===== config.mk =====
export PLATFORM = asap7
export DESIGN_NAME = traffic_light_ctrl
export DESIGN_NICKNAME = d
export VERILOG_FILES = /design/src/rtl/traffic_light_ctrl.sv
export SDC_FILE = /design/constraint.sdc
export NUM_CORES = 1
export LEC_CHECK = 0
export ABC_AREA = 1
export BUFFER_PORTS_ARGS = -buffer_cell BUFx2_ASAP7_75t_R
export CAP_MARGIN = 0
export CELL_PAD_IN_SITES_DETAIL_PLACEMENT = 2
export CELL_PAD_IN_SITES_GLOBAL_PLACEMENT = 2
export CORE_MARGIN = 1
export CORE_UTILIZATION = 30
export CORNER = TC
export CTS_CLUSTER_DIAMETER = 40
export DETAILED_ROUTE_END_ITERATION = 8
export PLACE_DENSITY_LB_ADDON = 0.1
export REMOVE_ABC_BUFFERS = 1
export SLEW_MARGIN = 30
export SYNTH_ARGS = -nofsm -noshare
export SYNTH_HDL_FRONTEND = slang
export SYNTH_SLANG_ARGS = --single-unit
export TNS_END_PERCENT = 1

===== constraint.sdc =====
# times in ps, capacitances in fF
create_clock -name clk_in -period 389 [get_ports clk_in]
set_input_delay 19.45 -clock clk_in [delete_from_list [all_inputs] [get_ports clk_in]]
set_output_delay 19.45 -clock clk_in [all_outputs]
set_load 5 [all_outputs]

===== src/rtl/traffic_light_ctrl.sv =====
// Two-road traffic-light phase sequencer stepped by divider tick edges.
// Optional night flashing mode when TL_NIGHT_FLASH_EN is defined.
module traffic_light_ctrl #(
   parameter int CNT_W        = 8,
   parameter int T_GREEN_MAIN = 30,
   parameter int T_GREEN_SIDE = 20,
   parameter int T_YELLOW     = 3,
   parameter int T_ALLRED     = 1
) (
   input  logic             clk_in,
   input  logic             rst_n,
   input  logic             tick_in,
   input  logic             side_req,
   input  logic             night_mode,
   output logic [2:0]       main_light,
   output logic [2:0]       side_light,
   output logic [CNT_W-1:0] count_out,
   output logic [2:0]       state_out
);

   typedef enum logic [2:0] {
      MG    = 3'd0,
      MY    = 3'd1,
      AR1   = 3'd2,
      SG    = 3'd3,
      SY    = 3'd4,
      AR2   = 3'd5,
      FLASH = 3'd6
   } state_t;

   localparam logic [CNT_W-1:0] TGM = CNT_W'(T_GREEN_MAIN);
   localparam logic [CNT_W-1:0] TGS = CNT_W'(T_GREEN_SIDE);
   localparam logic [CNT_W-1:0] TY  = CNT_W'(T_YELLOW);
   localparam logic [CNT_W-1:0] TA  = CNT_W'(T_ALLRED);
   localparam logic [CNT_W-1:0] ONE = CNT_W'(1);

   state_t           state, state_n;
   logic [CNT_W-1:0] cnt, cnt_n;
   logic             tick_d;
   logic             side_pend, side_pend_n;
   logic             step;
   logic             last;

   assign step = tick_in & ~tick_d;
   assign last = cnt <= ONE;

`ifdef TL_NIGHT_FLASH_EN
   logic flash_ph, flash_ph_n;
`else
   logic unused_night;
   assign unused_night = night_mode;
`endif

   always_comb begin
      state_n     = state;
      cnt_n       = cnt;
      side_pend_n = side_pend | side_req;
`ifdef TL_NIGHT_FLASH_EN
      flash_ph_n  = flash_ph;
`endif
      unique case (state)
         MG: if (step) begin
            if (!last) cnt_n = cnt - ONE;
            else if (side_pend) begin
               state_n = MY;
               cnt_n   = TY;
            end
         end
         MY: if (step) begin
            if (!last) cnt_n = cnt - ONE;
            else begin
               state_n = AR1;
               cnt_n   = TA;
            end
         end
         AR1: if (step) begin
            if (!last) cnt_n = cnt - ONE;
            else begin
               state_n = SG;
               cnt_n   = TGS;
            end
         end
         SG: if (step) begin
            if (!last) cnt_n = cnt - ONE;
            else begin
               state_n = SY;
               cnt_n   = TY;
            end
         end
         SY: if (step) begin
            if (!last) cnt_n = cnt - ONE;
            else begin
               state_n = AR2;
               cnt_n   = TA;
            end
         end
         AR2: if (step) begin
            if (!last) cnt_n = cnt - ONE;
            else begin
               state_n = MG;
               cnt_n   = TGM;
            end
         end
`ifdef TL_NIGHT_FLASH_EN
         FLASH: if (step) begin
            if (night_mode) flash_ph_n = ~flash_ph;
            else begin
               state_n = AR2;
               cnt_n   = TA;
            end
         end
`endif
         default: begin
            state_n = MG;
            cnt_n   = TGM;
         end
      endcase
`ifdef TL_NIGHT_FLASH_EN
      // night request overrides any expiry on the same step
      if (step && night_mode && state <= AR2) begin
         state_n    = FLASH;
         cnt_n      = '0;
         flash_ph_n = 1'b1;
      end
`endif
      if (state_n == SG && state != SG)
         side_pend_n = side_req;
   end

   always_ff @(posedge clk_in or negedge rst_n) begin
      if (!rst_n) begin
         state     <= MG;
         cnt       <= TGM;
         tick_d    <= 1'b0;
         side_pend <= 1'b0;
`ifdef TL_NIGHT_FLASH_EN
         flash_ph  <= 1'b0;
`endif
      end else begin
         state     <= state_n;
         cnt       <= cnt_n;
         tick_d    <= tick_in;
         side_pend <= side_pend_n;
`ifdef TL_NIGHT_FLASH_EN
         flash_ph  <= flash_ph_n;
`endif
      end
   end

   always_comb begin
      main_light = 3'b100;
      side_light = 3'b100;
      unique case (state)
         MG: main_light = 3'b001;
         MY: main_light = 3'b010;
         SG: side_light = 3'b001;
         SY: side_light = 3'b010;
`ifdef TL_NIGHT_FLASH_EN
         FLASH: begin
            main_light = {1'b0, flash_ph, 1'b0};
            side_light = {1'b0, flash_ph, 1'b0};
         end
`endif
         default: ;
      endcase
   end

   assign count_out = cnt;
   assign state_out = state;

endmodule


---- Word level (Yosys, flattened, before mapping) ----
Index checks and enable logic that the tools add are counted.
word-level totals
  flip-flop bits (word level) ............. 13
  input port bits ......................... 5
  output and inout bits ................... 17
  word-level logic and storage cells ...... 55
operators by class
  add/sub/neg operators ................... 1
  $lt $le $gt $ge ......................... 1
  eq/ne operators ......................... 13
  mux-type cells .......................... 29
  bitwise gates (word level) .............. 3
  reduce and logical (&&, ||, !) cells .... 4
operators with widths
  operator                                                                number
  8-bit two-way mux                                                       11
  8-bit case mux with 5 select lines                                      1
  3-bit two-way mux                                                       13
  3-bit case mux with 6 select lines                                      1
  3-bit case mux with 2 select lines                                      2
  3-bit by 2-bit equality test with 1-bit output (second input constant)  3
  8-bit by 1-bit <= comparator with 1-bit output (second input constant)  1
  2-bit != test (second input constant)                                   4
  8-bit by 1-bit subtractor with 8-bit output (second input constant)     1
  3-bit equality test (second input constant)                             2
  6-bit AND reduction                                                     1
  3-bit by 1-bit equality test with 1-bit output (second input constant)  1
  3-bit logical NOT                                                       1
  3-bit by 2-bit != test with 1-bit output (second input constant)        1
  3-bit != test (second input constant)                                   1
  2-bit by 1-bit != test with 1-bit output (second input constant)        1
  2-bit OR reduction                                                      1
  1-bit AND                                                               1
  1-bit logical AND                                                       1
  1-bit two-way mux                                                       1
  1-bit NOT                                                               1
  1-bit bitwise OR                                                        1

---- Logic depth before layout (Yosys ltp) ----
Gate-level depths: netlist of run 1.
  depth in word-level cells ............... 7
  depth in mapped cells ................... 8
  depth with buffers taken out ............ 7

---- Worst setup path after synthesis of run 1 ----
OpenSTA, ideal clock, no wires.
  path type ............................... reg2reg
  from .................................... reg state[1], in the netlist state_out[1]
  to ...................................... reg cnt[4], in the netlist count_out[4]
  arrival ................................. 251.6 ps
  setup slack ............................. 110.9 ps
  cell stages (with the launch flop) ...... 8
  path buffers ............................ 0
  clock period less this slack ............ 278.1 ps
  path through ............................ DFFASRHQNx1 > NAND2x2 > NOR2x2 > NAND2x2 > NOR2x2 > NOR2x2 > NAND2x1 > OAI21x1
between the ends
  cells in the longest elaborated chain, start to end .. 4
ends and longest elaborated chain
  item                                                                                   RTL line  text
  start, declared                                                                        37        state_t state, state_n;
  start signal, assigned                                                                 140       state <= state_n;
  3-bit equality test or 3-bit by 1-bit equality test with 1-bit output (tied branches)  61        unique case (state)
  2-bit OR reduction (no line)                                                           -
  2-bit by 1-bit != test with 1-bit output (no line)                                     -
  6-bit AND reduction (no line)                                                          -
  end signal, assigned                                                                   141       cnt <= cnt_n;
  end, declared                                                                          38        logic [CNT_W-1:0] cnt, cnt_n;
Several ways; a longest one is shown, not always the timed one.
A chain may end at the register's enable or synchronous reset.

---- Worst setup path in the final report of run 1 ----
  from .................................... reg state[0], in the netlist state_out[0]
  to ...................................... out side_light[2]
between the ends
  cells in the longest elaborated chain, start to end .. 2
ends and longest elaborated chain
  item                                                                                   RTL line  text
  3-bit equality test or 3-bit by 2-bit equality test with 1-bit output (tied branches)  153       unique case (state)
  3-bit case mux with 2 select lines (*)                                                 153
  end, declared                                                                          16        output logic [2:0] side_light,
Every way passes the cells marked *; elsewhere a longest branch is shown, timed or not.

==> qor.txt, run 1 <==
status - finished clean
Starting DRT DRC Count - 20
largest net degree at the start of global routing - 10
Die Wd - 9.09 µm
area grow syn2layout - 26.2%
wire per inst - 1.59 µm
vias in the first global route - 1,200
RD Place Congestion - 0.488
starting density of the core - 0.318
Nets - 164
Layout Skew - 2.77 ps
commonest non-fill, non-tap cell in the layout - BUFx2
TritonCTS buffer count - 3
post-synthesis adder-cell area fraction - 0
VDD IR max - 2280 µV
Synth warnings - 1
Seq cells post-synth - 13
syn_area_per_cell - 0.128 µm²
critical path peak fanout - 7
fin. max-slew vios - 0
routing usage on M3 - 0.127
Worst-path clk slew - 26 ps
share of layout cells above drive strength 1 - 0.329
Required @ worst endpoint - 370 ps
main combinational cell family by area after synthesis - simple AND/OR/NAND/NOR gates
worst r2r dst - count_out[0]
CTS sink cnt - 13
Tmin final - 276 ps
sequential element share of the synthesized area - 0.327
worst hold margin - 2.25 ps
drt total wl - 330 µm
CP Cell Sequence - AND2x2 -> NAND2x1 -> INVx1 -> NOR2x1 -> BUFx2
Pre-antenna DRT Iters - 2
Post-synth top flop - DFFASRHQNx1
Worst R2R Path Depth - 6
max incr delay on CP - 92 ps
post-CTS setup buffers - 0
first-pass GRT wire length - 559 µm
reg2reg start - state_out[1]
Clk Latency, worst-skew pair - 42 ps
aggregate global-route resource usage - 0.0565
maxcap violations - 0
Simple-Gate Fraction of Synth Area - 0.300
Worst-Margin Slew - 78.6 ps
filler cell count - 338
GRT Max-Usage Layer - M3
Antenna Nets Post-Route - 0
Slew Limit Headroom - 0.754
GR Overflow Total - 0
Critical Path AT - 256 ps
Setup Viol. Count Final - 0
Residual DRC - 0
Port Buffers - 20
GRT M4 Usage - 0.0186
Fmax achieved - 3620 MHz
TritonCTS clock tree - built
period utilisation layout - 0.709
I/O pin count - 22
post-synth top area share - 0.327
flop2flop setup slack - 117 ps
Hold WC Path Type - in -> async
M2 Use GR - 0.106
slowest stage cell, crit path - DFFASRHQNx1
Setup crit end - side_light[2]
Final TNS setup - 0 ps
core box area - 47.4 µm²
Fin. Hold Viols - 0
CP Capture Type - output pin
Compound-Gate Fraction of Synth Area - 0.252
die area - 82.6 µm²
commonest cells after routing, fill and taps aside - BUFx2 (30), OAI21x1 (24), INVx1 (17), NAND2x1 (14)
CTS Buffer Depth - 2
Pwr Density - 18,300 nW/µm²
H-tree levels - 1
largest cells by area after synthesis - DFFASRHQNx1 (33%), OAI21x1 (19%), NAND2x1 (8.1%)
RSZ-0062 raised after global routing - false
CP Class - reg -> out
FFs w/ async S/R, synth - 1.00
XOR/XNOR Fraction of Synth Area - 0.0319
Post-DP HPWL - 266 µm
total power - 0.349 mW
Clock Tree Root - BUFx2
CP startpoint kind - register
die height - 9.09 µm
leak pwr - 12.6 nW
Via density - 5.29
Yosys top cell by area - DFFASRHQNx1
Worst setup startpoint - state_out[0]
Inserted Diodes - 0
gate count of the mapped netlist - 118
via count - 1,100
Netlist Area Pre-Place - 15.1 µm²
row count - 25
Unique masters post-synth - 23
==> registers in the layout, summed over array words and instances, names as in the netlist <==
| name | cells |
|---|---|
| side_pend | 1 |
| count_out | 8 |
| state_out | 3 |
| tick_d | 1 |
==> report_power, final <==
part	internal [mW]	switching, mW
Sequential	0.0570	0.0216
Combinational	0.0874	0.158
Clock	0.0105	0.0138
==> how the worst min path moves through the flow <==
stage	endpoint	slack [ps]
5_1_grt	count_out[3]	0.8
3_5_place_dp	tick_d	26
4_1_cts	count_out[3]	1
3_3_place_gp	tick_d	26
2_1_floorplan	count_out[1]	-7
6_report	count_out[3]	2
==> cell usage after synthesis, types with 2 or more instances <==
cell,count
NOR2x2,4
AND3x1,3
INVx1,17
NAND2x2,4
XOR2x2,2
AOI21x1,4
NAND2x1,14
DFFASRHQNx1,13
AO21x1,5
AND2x2,4
NOR3x1,3
INVx2,3
OAI21x1,24
NOR2x1,9
==> through the flow <==
step	util	area (µm²)	cells	worst slack, ps
floorplan	-	15.4	128	111
global placement	0.386	18.3	198	116
detailed placement	0.386	18.3	198	112
CTS	0.402	19.0	208	111
global route	0.402	19.0	208	98.8
finish	0.402	19.0	208	113
==> worst max-delay path, delay by kind of cell (launching register included) <==
family,cells,cell delay (ps)
and+or+nand+nor,3,70
buffers and inverters,2,50
DFF,1,92
==> cell type report <==
class	count	area (µm²)	share of cell area
multi-input combinational	80	8.81	0.463
tap	50	1.46	0.0766
sequential	13	4.93	0.259
inverter	22	1.08	0.0567
clock buffer	4	0.292	0.0153
timing repair buffer	26	1.90	0.0996
tie	13	0.569	0.0299
==> metal layers <==
layer	wire (µm)	up-vias
M5	10	0
M1	-	436
M2	120	619
M3	180	31
M7	0	-
M4	18	14
M6	0	0
==> logic make-up (layout without fill, tap and decap cells) <==
logic type,after synthesis,count (layout)
compound gates,34,34
flops,13,13
xor+xnor,3,3
buf+inv,24,52
simple gates,43,43
other cells,1,13
==> repair_timing <==
action | in CTS | in global routing
endpoints found under the hold margin | 15 | 0
endpoints found under the setup margin | 0 | 0
hold buffers | 6 | 0
gates resized for setup | 0 | 0
Power figures use the tool's default switching activity.
==> run 2, diff against run 1 <==
Clock period 389 ps to 290 ps, I/O delays scaled along.
==> qor.txt, run 2 (same netlist as run 1, synthesis figures left out) <==
die height - 9.09 µm (unchanged)
share of layout cells above drive strength 1 - 0.350 (+0.0206)
Inserted Diodes - 0 (unchanged)
CP Class - reg -> out
vias in the first global route - 1,244 (+3.7%)
filler cell count - 334 (-1.2%)
Slew Limit Headroom - 0.739 (-0.0157)
post-CTS setup buffers - 0 (unchanged)
Clock Tree Root - BUFx2
Worst-Margin Slew - 83.6 ps (+5.01 ps)
largest net degree at the start of global routing - 14 (+4)
Pwr Density - 24,600 nW/µm² (+34%)
Critical Path AT - 261 ps (+5 ps)
H-tree levels - 1 (unchanged)
FF+latch area - 4.93 µm² (unchanged)
RD Place Congestion - 0.501 (+2.7%)
commonest cells after routing, fill and taps aside - BUFx2 (29), OAI21x1 (24), INVx1 (17), NAND2x1 (14)
core box area - 47.4 µm² (unchanged)
Starting DRT DRC Count - 14 (-30%)
Die Wd - 9.09 µm (unchanged)
Post-CTS Hold Fix Bufs - 5 (-1)
I/O pin count - 22 (unchanged)
Hold WC Path Type - in -> reg
Pre-antenna DRT Iters - 2 (unchanged)
die area - 82.6 µm² (unchanged)
Tmin final - 276 ps
Worst-path clk slew - 25 ps (about the same)
GR Overflow Total - 0 (unchanged)
Required @ worst endpoint - 276 ps (-94 ps)
starting density of the core - 0.318 (unchanged)
Clk Latency, worst-skew pair - 42 ps (about the same)
drt total wl - 333 µm (+0.91%)
row count - 25 (unchanged)
TritonCTS clock tree - built
leak pwr - 13.5 nW (+7.0%)
Layout Skew - 2.62 ps (-0.142 ps)
wire per inst - 1.56 µm (-1.5%)
Port Buffers - 20 (unchanged)
status - finished clean
Post-DP HPWL - 284 µm (+6.7%)
maxcap violations - 0 (unchanged)
commonest non-fill, non-tap cell in the layout - BUFx2
CTS Buffer Depth - 2 (unchanged)
TritonCTS buffer count - 3 (unchanged)
Fmax achieved - 3630 MHz
CP Capture Type - output pin
uppermost layer routed - M5
Nets - 169 (+3.0%)
M3 wire len - 186 µm (+3.3%)
Setup Viol. Count Final - 0 (unchanged)
area grow syn2layout - 29.2%
area occupied by multi-input gates - 8.81 µm² (unchanged)
WL M2 - 114 µm (-5.0%)
worst hold margin - 2.68 ps (+0.433 ps)
M4 wire len - 19 µm (+5.6%)
via count - 1,094 (-0.55%)
aggregate global-route resource usage - 0.0560 (-0.000482)
Residual DRC - 0 (unchanged)
CTS sink cnt - 13 (unchanged)
RSZ-0062 raised after global routing - false
VDD IR max - 2630 µV (+15%)
Fin. Hold Viols - 0 (unchanged)
Final TNS setup - 0 ps (unchanged)
max reg flops - 8 (unchanged)
CP startpoint kind - register
period utilisation layout - 0.951
Antenna Nets Post-Route - 0 (unchanged)
Via density - 5.14 (-2.9%)
fin. max-slew vios - 0 (unchanged)
critical path peak fanout - 7 (unchanged)
first-pass GRT wire length - 552 µm (-1.3%)
post-cts gate resize count - 0 (unchanged)
## run 2: changes by cell type in the layout (fill, tap and decap cells not counted), sizes merged
cell and change:
BUF +5
## run 2: path summary, 6_finish.rpt
| path | start | to | slack [ps] | cells past startpoint |
|---|---|---|---|---|
| worst max-delay path | state_out[0] | side_light[2] | 14 | 5 |
| worst min-delay path | side_req | side_pend | 3 | 4 |
| worst max register to register | count_out[3] | state_out[0] | 31 | 7 |
| worst min register to register | count_out[5] | count_out[5] | 78 | 3 |
| max in group asynchronous | rst_n | count_out[1] | 241 | 3 |
| min in group asynchronous | rst_n | count_out[5] | 6 | 3 |
## run 2: per-layer routing
layer	track usage	vias up
M6	0	0
M4	0.0181	15
M7	0	-
M1	-	446
M5	0.0189	0
M3	0.131	33
M2	0.101	600
## run 2: critical path: stages (launching register included)
cell and delay [ps]:
DFFASRHQNx1 94, AND2x2 41, NAND2x1 17, INVx1 22
NOR2x1 14, BUFx2 29
## run 2: metrics by stage
stage,std cells,utilization,setup slack (ps),area [µm²],total power [mW]
floorplan,128,-,11.9,15.4,0.379
global placement,204,0.397,36.8,18.8,0.447
detailed placement,204,0.397,29.8,18.8,0.452
CTS,213,0.411,13.5,19.5,0.486
global route,213,0.411,6.47,19.5,0.501
finish,213,0.411,14.3,19.5,0.479
## run 2: cell type report
type	count	area share
Timing Repair Buffer	31	0.121
Inverter	22	0.0554
Clock buffer	4	0.0150
Tie cell	13	0.0292
Multi-Input combinational cell	80	0.452
Sequential cell	13	0.253
Tap cell	50	0.0749
## run 2: power breakdown
group | total (mW) | leakage, nW | internal (mW) | switching, mW
combinational | 0.343 | 11.0 | 0.126 | 0.217
sequential | 0.104 | 2.19 | 0.0764 | 0.0272
clock | 0.0322 | 0.273 | 0.0140 | 0.0182
==> run 3, diff against run 2 <==
Settings changed: GPL_TIMING_DRIVEN set to 0, SLEW_MARGIN 30 to 40.
==> qor.txt, run 3 (same netlist as run 1, synthesis figures left out) <==
status - finished clean
Fin. Hold Viols - 0 (unchanged)
maxcap violations - 0 (unchanged)
TritonCTS clock tree - built
post-place instance area - 18.3 µm² (-2.8%)
Via density - 5.31 (+3.4%)
Layout Skew - 3.00 ps (+0.376 ps)
pre-CTS setup slack - 13.2 ps (-16.5 ps)
Hold WC Path Type - in -> reg
period utilisation layout - 0.950 (about the same)
post-cts gate resize count - 0 (unchanged)
Die Wd - 9.09 µm (unchanged)
leak pwr - 12.6 nW (-6.1%)
largest net degree at the start of global routing - 13 (-1)
critical path peak fanout - 6 (-1)
Slew Limit Headroom - 0.754 (+0.0153)
Worst-path clk slew - 26 ps (about the same)
commonest non-fill, non-tap cell in the layout - BUFx2
core box area - 47.4 µm² (unchanged)
Fmax achieved - 3630 MHz (about the same)
Post-DP HPWL - 267 µm (-5.7%)
CTS sink cnt - 13 (unchanged)
Port Buffers - 20 (unchanged)
via count - 1,110 (+1.5%)
Worst Path Buf+Inv - 1 (-1)
final core occ - 0.403 (-0.00800)
first-pass GRT wire length - 559 µm (+1.3%)
Tmin final - 275 ps (-0.224 ps)
Inserted Diodes - 0 (unchanged)
max reg flops - 8 (unchanged)
Antenna Nets Post-Route - 0 (unchanged)
die height - 9.09 µm (unchanged)
slowest stage cell, crit path - DFFASRHQNx1
fin. max-slew vios - 0 (unchanged)
Critical Path AT - 300 ps (+39 ps)
max incr delay on CP - 88 ps (-6 ps)
share of layout cells above drive strength 1 - 0.333 (-0.0164)
M3 wire len - 178 µm (-4.3%)
M4 wire len - 17 µm (-11%)
Required @ worst endpoint - 314 ps (+39 ps)
GR Overflow Total - 0 (unchanged)
CP Class - reg -> reg
CTS Buffer Depth - 2 (unchanged)
Final TNS setup - 0 ps (unchanged)
Final Cell Area - 19.1 µm² (-1.9%)
Clock Tree Root - BUFx2
I/O pin count - 22 (unchanged)
die area - 82.6 µm² (unchanged)
Clk Latency, worst-skew pair - 42 ps (about the same)
starting density of the core - 0.318 (unchanged)
Final Worst Setup Slack - 14.5 ps (+0.224 ps)
area grow syn2layout - 26.7%
Top cell by count, worst path - NAND2x1
H-tree levels - 1 (unchanged)
Starting DRT DRC Count - 19 (+5)
RSZ-0062 raised after global routing - false
vias in the first global route - 1,176 (-5.5%)
Residual DRC - 0 (unchanged)
Pwr Density - 24,500 nW/µm² (-0.47%)
wire per inst - 1.59 µm (+1.6%)
CP startpoint kind - register
commonest cells after routing, fill and taps aside - BUFx2 (31), OAI21x1 (24), INVx1 (17), NAND2x1 (14)
CP Cell Sequence - NOR2x1 -> AOI21x1 -> INVx1 -> NAND2x1 -> NAND2x1 -> OAI21x1
drt total wl - 332 µm (-0.30%)
CP top delay family - flip-flops
Pre-antenna DRT Iters - 3 (+1)
row count - 25 (unchanged)
RD Place Congestion - 0.496 (-1.1%)
Setup Viol. Count Final - 0 (unchanged)
aggregate global-route resource usage - 0.0567 (+0.000755)
VDD IR max - 3030 µV (+15%)
Nets - 165 (-2.4%)
total power - 0.467 mW (-2.4%)
TritonCTS buffer count - 3 (unchanged)
WL M2 - 126 µm (+11%)
CP Capture Type - register
Worst-Margin Slew - 78.7 ps (-4.89 ps)
[run 3: changes by cell type in the layout (fill, tap and decap cells not counted), sizes merged]
cell and delta:
BUF -4
[run 3: worst min-delay path, stage by stage]
cell and delay, ps:
BUFx2 15, BUFx2 17, INVx1 8, NAND2x1 8
[run 3: power breakdown]
group / switching [mW] / total, mW / leakage, nW / internal (mW)
Sequential: 0.0292 / 0.106 / 2.19 / 0.0764
Combinational: 0.212 / 0.330 / 10.2 / 0.117
Clock: 0.0180 / 0.0320 / 0.273 / 0.0140
Total: 0.260 / 0.467 / 12.6 / 0.208
[run 3: cell type report]
cell class / count / area [µm²]
Fill cell: 339 / 28.3
Multi-Input combinational cell: 80 / 8.81
Sequential cell: 13 / 4.93
Timing Repair Buffer: 27 / 1.97
Tap cell: 50 / 1.46
Inverter: 22 / 1.08
Tie cell: 13 / 0.569
Clock buffer: 4 / 0.292
[run 3: what timing repair did]
item,CTS,global route
endpoints found under the hold margin,15,0
hold buffers,7,0
setup buffers,0,0
[run 3: metrics by stage]
| step | hold slack [ps] | instances |
|---|---|---|
| after CTS | 1.95 | 209 |
| after floorplan | -12.2 | 128 |
| final | 3.59 | 209 |
| after global routing | 2.49 | 209 |
| after global placement | 21.3 | 198 |
| after detailed placement | 21.7 | 198 |
[run 3: final timing paths]
check	start	end	slack [ps]	cells past startpoint
min	side_req	side_pend	4	4
min reg2reg	side_pend	side_pend	80	3
min in group asynchronous	rst_n	count_out[1]	8	4
max	state_out[1]	count_out[0]	15	6
max in group asynchronous	rst_n	count_out[4]	204	5
max reg2reg	state_out[1]	count_out[0]	15	6
[run 3: routing by layer]
layer  vias up  global-route usage  part of all wire
M7           -                   0                 0
M6           0                   0                 0
M5           0              0.0184             0.030
M4          14              0.0165             0.051
M3          31               0.121              0.54
M2         627               0.118              0.38
M1         438                   -                 -
